==> src/rtl/multi_chan_synchronizer.sv <==
// Multi-channel synchroniser: per-channel flop chain, debounce filter,
// registered edge pulses and software-clearable sticky event flags.
// Channels are independent; do not pass multi-bit buses through this block.
module multi_chan_synchronizer #(
   parameter int                      NUM_CHANNELS = 8,
   parameter int                      SYNC_STAGES  = 2,
   parameter int                      DEBOUNCE_LEN = 1,
   parameter logic [NUM_CHANNELS-1:0] RESET_VAL    = '0
) (
   input  logic                    clk,
   input  logic                    rst,
   input  logic [NUM_CHANNELS-1:0] async_in,
   input  logic [NUM_CHANNELS-1:0] evt_clr,
   output logic [NUM_CHANNELS-1:0] level_out,
   output logic [NUM_CHANNELS-1:0] rise_pulse,
   output logic [NUM_CHANNELS-1:0] fall_pulse,
   output logic [NUM_CHANNELS-1:0] evt_sticky
);

   // Counter only has to reach DEBOUNCE_LEN-1, so it never wraps.
   localparam int               CNT_W   = (DEBOUNCE_LEN <= 2) ? 1 : $clog2(DEBOUNCE_LEN);
   localparam logic [CNT_W-1:0] CNT_MAX = CNT_W'(DEBOUNCE_LEN - 1);

   (* ASYNC_REG = "TRUE" *) logic [NUM_CHANNELS-1:0] chain_q [SYNC_STAGES];
   logic [NUM_CHANNELS-1:0] sync_s;
   logic [NUM_CHANNELS-1:0] flip;

   // Plain flop chain: nothing may sit between stages.
   always_ff @(posedge clk or negedge rst) begin
      if (!rst) begin
         for (int k = 0; k < SYNC_STAGES; k++) chain_q[k] <= RESET_VAL;
      end else begin
         chain_q[0] <= async_in;
         for (int k = 1; k < SYNC_STAGES; k++) chain_q[k] <= chain_q[k-1];
      end
   end

   assign sync_s = chain_q[SYNC_STAGES-1];

   for (genvar i = 0; i < NUM_CHANNELS; i++) begin : g_chan
      logic [CNT_W-1:0] cnt_q;

      // A channel flips once the synchronised value has disagreed with the
      // current level for DEBOUNCE_LEN consecutive edges.
      assign flip[i] = (sync_s[i] != level_out[i]) && (cnt_q == CNT_MAX);

      // Debounce counter: restarts whenever the input agrees or a flip lands.
      always_ff @(posedge clk or negedge rst) begin
         if (!rst) begin
            cnt_q <= '0;
         end else if ((sync_s[i] == level_out[i]) || flip[i]) begin
            cnt_q <= '0;
         end else begin
            cnt_q <= cnt_q + 1'b1;
         end
      end
   end

   // Level, edge pulses and sticky flags all update on the edge that flips.
   always_ff @(posedge clk or negedge rst) begin
      if (!rst) begin
         level_out  <= RESET_VAL;
         rise_pulse <= '0;
         fall_pulse <= '0;
         evt_sticky <= '0;
      end else begin
         level_out  <= level_out ^ flip;
         rise_pulse <= flip & sync_s;
         fall_pulse <= flip & ~sync_s;
         evt_sticky <= flip | (evt_sticky & ~evt_clr);
      end
   end

endmodule

==> config.mk <==
export PLATFORM = ihp-sg13g2
export DESIGN_NAME = multi_chan_synchronizer
export DESIGN_NICKNAME = d
export VERILOG_FILES = /design/src/rtl/multi_chan_synchronizer.sv
export SDC_FILE = /design/constraint.sdc
export NUM_CORES = 1
export LEC_CHECK = 0
export ABC_AREA = 1
export BUFFER_PORTS_ARGS = -buffer_cell sg13g2_buf_2
export CORE_MARGIN = 20
export CORE_UTILIZATION = 48
export CTS_CLUSTER_DIAMETER = 120
export DETAILED_ROUTE_END_ITERATION = 6
export PLACE_DENSITY = 0.76
export SYNTH_ARGS = -nofsm -noshare
export SYNTH_HDL_FRONTEND = slang
export SYNTH_SLANG_ARGS = --single-unit
==> constraint.sdc <==
create_clock -name clk -period 0.8 [get_ports clk]
set_input_delay 0.04 -clock clk [delete_from_list [all_inputs] [get_ports clk]]
set_output_delay 0.04 -clock clk [all_outputs]
set_load 0.01 [all_outputs]
After elaboration in Yosys (flattened, before gate mapping). Cells that the tools add are included.

Word-level logic and storage cells: 77. Register bits after elaboration: 56. Input bits: 18. Output and inout bits: 32.

Multiplexer cells: 8. Reductions and logical operators: 16. Add/sub/neg operators: 8. Equality and inequality tests: 16. Bitwise gates (word level): 15.

Operator list (count): $and A8 B8 Y8 (3); $not A8 Y8 (2); $add A1 B1 Y1 const B (8); $eq A1 B1 Y1 (8); $logic_and A1 B1 Y1 (8); $logic_or A1 B1 Y1 (8); $mux W1 (8); $ne A1 B1 Y1 (8); $not A1 Y1 (8); $or A8 B8 Y8 (1); $xor A8 B8 Y8 (1).

Longest topological paths before layout. Gate-level depths: netlist of the first run.

Depth in word-level cells: 4. Gate-level depth with buffers: 2. Mapped depth without buffers: 2.

Least setup slack after synthesis of the first run. OpenSTA, ideal clock, no wires.

Path kind: register -> register. From: reg level_out[0]. To: reg evt_sticky[0]. Data arrival time: 354 ps. Cell stages (with the launch flop): 3. Setup time: 122 ps. Data required time: 678 ps. Period minus slack after synthesis: 476 ps. Slack: 324 ps. Path buffers: 0. Cells stage by stage: dfrbpq_1 xnor2_1 nand2_1.

Longest elaborated chain between the ends: 3.

Ends and longest elaborated chain: from (decl) (RTL line 14) `output logic [NUM_CHANNELS-1:0] level_out,`; from (signal assigned) (RTL line 67) `level_out <= level_out ^ flip;`; $ne A1 B1 Y1 (RTL line 45) `assign flip[i] = (sync_s[i] != level_out[i]) && (cnt_q == CNT_MAX);`; $logic_and A1 B1 Y1 (RTL line 45); $or A8 B8 Y8 (RTL line 70) `evt_sticky <= flip | (evt_sticky & ~evt_clr);`; to (signal assigned) (RTL line 70); to (decl) (RTL line 17) `output logic [NUM_CHANNELS-1:0] evt_sticky`.

Every way passes these cells.

Final worst setup path of the first run.
From: reg level_out[4]. To: out level_out[4].

No word-level cell between the ends.

==> results of run 1 <==
-- metrics by stage --
stage | utilization | hold slack, ns | setup WS [ns]
floorplan | - | 0.07223 | 0.3244
global placement | 0.6088 | 0.1316 | 0.3192
detailed placement | 0.6088 | 0.1311 | 0.2963
CTS | 0.6571 | 0.00002760 | 0.1980
global route | 0.6691 | 0.003455 | 0.1502
finish | 0.6691 | 0.01208 | 0.2003
-- worst max path at each step --
stage / start / to / slack [ns] / depth (start not counted)
4_1_cts: level_out[2]$_DFF_PN0_ / level_out[2] / 0.20 / 1
3_5_place_dp: rst / fall_pulse[2]$_DFF_PN0_ / 0.30 / 3
2_1_floorplan: level_out[0]$_DFF_PN0_ / evt_sticky[0]$_DFF_PN0_ / 0.32 / 2
6_report: level_out[4]$_DFF_PN0_ / level_out[4] / 0.20 / 1
3_3_place_gp: rst / evt_sticky[2]$_DFF_PN0_ / 0.32 / 3
5_1_grt: level_out[0]$_DFF_PN0_ / level_out[0] / 0.15 / 1
-- report_power, final --
group	internal, mW	switching (mW)
sequential	3.33	0.0465
clock	0.413	0.455
combinational	0.165	0.112
total	3.90	0.613
-- registers in the layout, indices dropped and copies added (netlist names) --
register / flops
chain_q: 8
evt_sticky: 8
fall_pulse: 8
level_out: 8
rise_pulse: 8
sync_s: 8
-- per-layer routing --
metal,vias up,global-route usage,share of wire
Metal1,473,-,-
Metal2,357,0.1123,0.55
Metal3,2,0.07634,0.45
Metal4,0,0,0.0017
Metal5,-,0,0
-- timing repair --
action / in CTS / in global routing
hold buffers: 8 / 4
gates resized for setup: 0 / 0
endpoints found under the setup margin: 0 / 0
hold endpoints to repair: 8 / 4
-- cell type report --
type,count,area [sq um],area share
repair buffers,69,747.5,0.2064
multi-input cells,40,391.9,0.1082
clock buffers,9,130.6,0.03607
flip-flops and latches,48,2351,0.6493
-- synthesized netlist by cell type (all sizes together) --
cell type / instances
dfrbpq: 48
nor2b: 16
nand2: 8
nand2b: 8
xnor2: 8
-- cells by family after synthesis --
| logic type | Yosys count |
|---|---|
| flops | 48 |
| simple gates | 32 |
| xor+xnor | 8 |
-- worst register-to-register path: stages, from the launching register on --
cell and delay [ns]:
sg13g2_dfrbpq_1 0.23, sg13g2_xnor2_1 0.11, sg13g2_nand2_1 0.06
==> impl_metrics.py, run 1 <==
metrics = {
    "run_status": {
        "run_status": "finished clean",
    },
    "layout": {
        "drive_above_1_share": 0.3675,
        "area_growth_pct": 32.01,
        "finish.net_count": 186,
        "nFillCells": 246,
        "layout.cells.most_common": "sg13g2_buf_2",
        "final_standard_cell_area_without_fillers_sq_mm": 0.003622,
        "final-instance-count-excl-fill": 166,
        "final_cell_mix": "49 x sg13g2_buf_2, 48 x sg13g2_dfrbpq_1, 16 x sg13g2_nor2b_1, 12 x sg13g2_dlygate4sd3_1, 9 x sg13g2_buf_4",
        "antenna_cells_inserted": 0,
    },
    "drt": {
        "via_count": 832,
        "drt-wirelength-per-cell_um": 25.13,
        "detailroute.wirelength.metal3_um": 1886,
        "post_drt_via_cell_ratio": 5.012,
        "detailroute.wirelength.metal4_um": 7,
        "first_pass_iters": 4,
        "route.detailed.drc": 0,
        "detailedRoute.firstIterationViolations": 28,
        "wl_metal2_um": 2277,
        "route.final.wire_length_um": 4172,
        "route.antenna.remaining_nets": 0,
    },
    "clock_network": {
        "inserted_clock_buffers": 9,
        "clock_sink_count": 48,
        "cts_max_path_buffers": 2,
        "cts_root_buf": "sg13g2_buf_4",
        "postCtsSetupBuffers": 0,
        "cts_tree": "done",
        "clk_pin_slew_worst_paths_ns": 0.04,
        "clkLatencyLatePin_ns": 0.22,
        "h-tree-depth": 3,
    },
    "global_routing": {
        "pin_count_of_the_biggest_net_entering_global_routing": 9,
        "grt_remaining_overflow": 0,
        "grt_pass1_wl_um": 6537,
        "grt_antenna_before_repair": 0,
        "first_global_vias": 947,
        "global_route.usage.total": 0.04605,
    },
    "yosys": {
        "synth-seq-cells": 48,
        "post_synth_inst_count": 88,
        "synth_warnings": 1,
        "synthXorXnorAreaFrac": 0.04233,
        "post_synth.cell_area_avg_sq_um": 31.17,
        "synthDominantCellAreaShare": 0.8571,
        "syn-cell-area_sq_mm": 0.002743,
        "synth_compound_area_frac": 0,
        "synth_comb_area_leader": "simple AND/OR/NAND/NOR gates",
        "yosys.area_share.simple": 0.1005,
        "post-synth-top-area-cell": "sg13g2_dfrbpq_1",
        "synth_sequential_area_ratio": 0.8571,
        "synth.lib_cells_used.distinct": 5,
        "synth.top_cells.by_area": "sg13g2_dfrbpq_1 86%, sg13g2_nor2b_1 5.3%, sg13g2_xnor2_1 4.2%, sg13g2_nand2b_1 2.6%, sg13g2_nand2_1 2.1%",
        "synthesis.nets": 106,
        "synth.mux.area_fraction": 0,
    },
    "timing": {
        "fanout_violations": 0,
        "final.period_utilization": 0.7496,
        "worst_pin_slew_ns": 0.1861,
        "final-max-slew-violation-count": 0,
        "worst_clock_skew_ns": 0.002901,
        "finalHoldViolCount": 0,
        "maxSlewHeadroom": 0.9258,
        "setup_viol": 0,
        "setup_repair_after_global_routing_missed_its_margin": "false",
        "totalNegativeSetupSlack_ns": 0,
        "max_clock_freq_mhz": 1668,
        "fin_crit_ns": 0.5997,
    },
    "power": {
        "power_dens_cells_mw_per_mm2": 1247,
        "worst_ir_drop_vdd_mv": 6.969,
        "p_leak_nw": 139.0,
        "power_mw": 4.516,
    },
    "worst_hold_path": {
        "hold-path-endpoint": "evt_sticky[5]$_DFF_PN0_",
        "hold_path_depth": 3,
        "holdCritPathClass": "input port to register",
        "worstHoldStart": "evt_clr[5]",
    },
    "placement": {
        "placement.io_buffers": 49,
        "detailed_place.area_sq_mm": 0.003295,
        "post-dp-hpwl_um": 3265,
        "place_congestion": 0.5455,
        "dp_cells": 145,
    },
    "setup_path": {
        "cp_slowest_stage_delay_ns": 0.23,
        "crit-reg2reg-launch": "level_out[4]$_DFF_PN0_",
        "crit_slowest_cell": "sg13g2_dfrbpq_1",
        "crit_path_cell_trace": "buf_2",
        "crit_buf_inv": 1,
        "crit_fanout": 4,
        "ff2ff_setup_slack_ns": 0.29,
        "timing.reg2reg.worst_path_depth": 2,
        "worstPathRequired_ns": 0.76,
        "timing.rr.end": "evt_sticky[4]$_DFF_PN0_",
        "critical_path_arrival_ns": 0.56,
        "crit_path_start_kind": "register",
        "path_class": "register to primary output",
        "timing.critical_path.to_type": "primary output",
        "cpLargestDelayFamily": "flip-flops",
    },
    "floorplan": {
        "tap_cells": 0,
        "initial_core_util": 0.5069,
        "core-area_sq_mm": 0.005412,
        "dieWidth_um": 115.6,
        "rows": 19,
        "die_area_sq_mm": 0.01336,
        "die_y_um": 115.6,
        "i_o_pins": 50,
    },
    "run": {
        "maxCapViolations": 0,
    },
}
No activity file was read; power rests on OpenSTA's default activity.
==> run 2, diff against run 1 <==
--- a/config.mk
+++ b/config.mk
@@ -5,13 +5,13 @@
 export SDC_FILE = /design/constraint.sdc
 export NUM_CORES = 1
 export LEC_CHECK = 0
-export ABC_AREA = 1
+export ABC_AREA = 0
 export BUFFER_PORTS_ARGS = -buffer_cell sg13g2_buf_2
 export CORE_MARGIN = 20
 export CORE_UTILIZATION = 48
 export CTS_CLUSTER_DIAMETER = 120
 export DETAILED_ROUTE_END_ITERATION = 6
-export PLACE_DENSITY = 0.76
+export PLACE_DENSITY = 0.77
 export SYNTH_ARGS = -nofsm -noshare
 export SYNTH_HDL_FRONTEND = slang
 export SYNTH_SLANG_ARGS = --single-unit
==> run 2 against run 1 <==
  * Clock power about the same
  * First-iteration DRC count increased by 89%
  * Final area down 3.5%
  * Count of clock-buffer cells in the layout is the same
  * Setup slack improved by 0.031 ns
  * Die area decreased by 0.69%
  * Highest routed layer unchanged
  * Global-route usage down 0.085 points
  * Combinational power shrank 4%
  * Synthesized area decreased by 1.1%
  * Register-to-register slack lost 0.04 ns
  * Critical path depth unchanged
==> impl_metrics.py, run 2 <==
metrics = {
    "setup_path": {
        "cpLargestDelayFamily": "flip-flops",
        "crit_path_start_kind": "register",
        "crit_slowest_cell": "sg13g2_dfrbpq_1",
        "cp_slowest_stage_delay_ns": 0.21,
        "crit-reg2reg-launch": "level_out[1]$_DFF_PN0_",
        "timing.rr.end": "evt_sticky[1]$_DFF_PN0_",
        "critical_path_arrival_ns": 0.53,
        "crit_buf_inv": 1,
        "crit_fanout": 3,
        "worstPathRequired_ns": 0.76,
        "ff2ff_setup_slack_ns": 0.25,
        "timing.critical_path.to_type": "primary output",
        "path_class": "register to primary output",
        "timing.reg2reg.worst_path_depth": 2,
        "crit_path_cell_trace": "buf_2",
    },
    "power": {
        "p_leak_nw": 147.3,
        "worst_ir_drop_vdd_mv": 6.748,
        "power_dens_cells_mw_per_mm2": 1284,
    },
    "floorplan": {
        "initial_core_util": 0.5047,
        "die_y_um": 115.2,
        "dieWidth_um": 115.2,
        "core-area_sq_mm": 0.005378,
        "die_area_sq_mm": 0.01327,
        "i_o_pins": 50,
        "rows": 19,
        "tap_cells": 0,
    },
    "yosys": {
        "synth.lib_cells_used.distinct": 4,
        "post_synth_most_frequent_cells": "48 x sg13g2_dfrbpq_1, 12 x sg13g2_nor2b_1, 12 x sg13g2_nor2b_2",
        "synth_sequential_area_ratio": 0.8663,
        "synth-seq-cells": 48,
        "synth_compound_area_frac": 0,
        "syn-cell-area_sq_mm": 0.002714,
        "synthDominantCellAreaShare": 0.8663,
        "yosys.area_share.simple": 0.1337,
        "synth.mux.area_fraction": 0,
        "post-synth-top-area-cell": "sg13g2_dfrbpq_1",
        "synthXorXnorAreaFrac": 0,
        "yosys_most_used_dff": "sg13g2_dfrbpq_1",
        "synth_most_common_cell": "sg13g2_dfrbpq_1",
        "synth_warnings": 1,
        "synth_comb_area_leader": "simple AND/OR/NAND/NOR gates",
        "synthesis.nets": 98,
        "post_synth.cell_area_avg_sq_um": 33.93,
        "synth.top_cells.by_area": "sg13g2_dfrbpq_1 87%, sg13g2_nor2b_2 5.6%, sg13g2_nor2b_1 4.0%, sg13g2_or3_1 3.7%",
        "post_synth_inst_count": 80,
    },
    "worst_hold_path": {
        "hold-path-endpoint": "evt_sticky[0]$_DFF_PN0_",
        "worstHoldStart": "evt_clr[0]",
        "hold_path_depth": 3,
        "holdCritPathClass": "input port to register",
    },
    "layout": {
        "finish.net_count": 174,
        "nFillCells": 232,
        "drive_above_1_share": 0.4675,
        "area_of_all_sequential_standard_cells_sq_mm": 0.002351,
        "final-instance-count-excl-fill": 154,
        "antenna_cells_inserted": 0,
        "layout.cells.most_common": "sg13g2_buf_2",
        "final_cell_mix": "50 x sg13g2_buf_2, 48 x sg13g2_dfrbpq_1, 12 x sg13g2_nor2b_2, 12 x sg13g2_nor2b_1, 9 x sg13g2_buf_4",
        "multiInputGateArea_sq_um": 362.9,
        "area_growth_pct": 28.81,
    },
    "drt": {
        "detailroute.wirelength.metal4_um": 2,
        "route.final.wire_length_um": 4114,
        "wl_metal2_um": 2415,
        "detailroute.wirelength.metal3_um": 1695,
        "detailedRoute.firstIterationViolations": 53,
        "via_count": 804,
        "post_drt_via_cell_ratio": 5.221,
        "drt-wirelength-per-cell_um": 26.71,
        "first_pass_iters": 3,
        "route.detailed.drc": 0,
        "route.antenna.remaining_nets": 0,
    },
    "timing": {
        "fanout_violations": 0,
        "totalNegativeSetupSlack_ns": 0,
        "max_clock_freq_mhz": 1759,
        "finalHoldViolCount": 0,
        "final.period_utilization": 0.7105,
        "maxSlewHeadroom": 0.9171,
        "worst_clock_skew_ns": 0.002365,
        "worst_pin_slew_ns": 0.2080,
        "fin_crit_ns": 0.5684,
        "setup_repair_after_global_routing_missed_its_margin": "false",
        "final-max-slew-violation-count": 0,
        "setup_viol": 0,
    },
    "clock_network": {
        "inserted_clock_buffers": 9,
        "h-tree-depth": 3,
        "cts_max_path_buffers": 2,
        "clk_pin_slew_worst_paths_ns": 0.04,
        "cts_root_buf": "sg13g2_buf_4",
        "clkLatencyLatePin_ns": 0.22,
        "cts_tree": "done",
        "post_cts_resized": 0,
        "clock_sink_count": 48,
    },
    "placement": {
        "dp_cells": 137,
        "post-dp-hpwl_um": 3248,
        "place_congestion": 0.5610,
        "placement.io_buffers": 49,
    },
    "global_routing": {
        "global_route.usage.total": 0.04520,
        "first_global_vias": 935,
        "grt_antenna_before_repair": 0,
        "grt_pass1_wl_um": 6386,
        "pin_count_of_the_biggest_net_entering_global_routing": 9,
        "grt_remaining_overflow": 0,
    },
    "run": {
        "maxCapViolations": 0,
    },
    "run_status": {
        "run_status": "finished clean",
    },
}
## run 2: changes by cell type in the layout (fill, tap and decap cells not counted), sizes merged
cell / previous run / this run
dlygate4sd3: 12 / 8
nand2: 8 / 0
nand2b: 8 / 0
nor2b: 16 / 24
or3: 0 / 8
xnor2: 8 / 0
## run 2: logic make-up after synthesis
| family | Yosys count |
|---|---|
| AND/OR/NAND/NOR | 32 |
| flip-flops | 48 |
## run 2: power breakdown
| part | switching (mW) | internal [mW] |
|---|---|---|
| registers | 0.0385 | 3.32 |
| clock network | 0.452 | 0.413 |
| logic | 0.110 | 0.157 |
| total | 0.600 | 3.89 |
## run 2: area by class of cell
cell class	count	area share
clock buffers	9	0.03736
multi-input cells	32	0.1038
flip-flops and latches	48	0.6725
repair buffers	65	0.1863
## run 2: how the worst max path moves through the flow
stage,start,to,cells past startpoint
floorplan,level_out[2]$_DFF_PN0_,evt_sticky[2]$_DFF_PN0_,2
global placement,rst,evt_sticky[5]$_DFF_PN0_,3
detailed placement,rst,fall_pulse[5]$_DFF_PN0_,3
CTS,level_out[0]$_DFF_PN0_,level_out[0],1
global route,level_out[0]$_DFF_PN0_,level_out[0],1
finish,level_out[1]$_DFF_PN0_,level_out[1],1
## run 2: layer usage
metal,GRT usage,part of all wire,vias to the layer above
Metal3,0.07060,0.41,2
Metal5,0,0,-
Metal2,0.1161,0.59,356
Metal1,-,-,446
Metal4,0,0.00049,0
## run 2: metrics by stage
step,setup WS [ns],instance area (sq um),power [mW],util,hold WS [ns]
after floorplan,0.2595,2714,3.475,-,0.07223
after global placement,0.2710,3235,3.627,0.6016,0.1314
after detailed placement,0.2550,3235,3.640,0.6016,0.1312
after CTS,0.2114,3496,4.526,0.6501,0.04918
after global routing,0.1846,3496,4.615,0.6501,0.04262
final,0.2316,3496,4.489,0.6501,0.05421
## run 2: what timing repair did
item                      CTS  global route
setup buffers               0             0
hold buffers                8             0
hold endpoints to repair    8             0
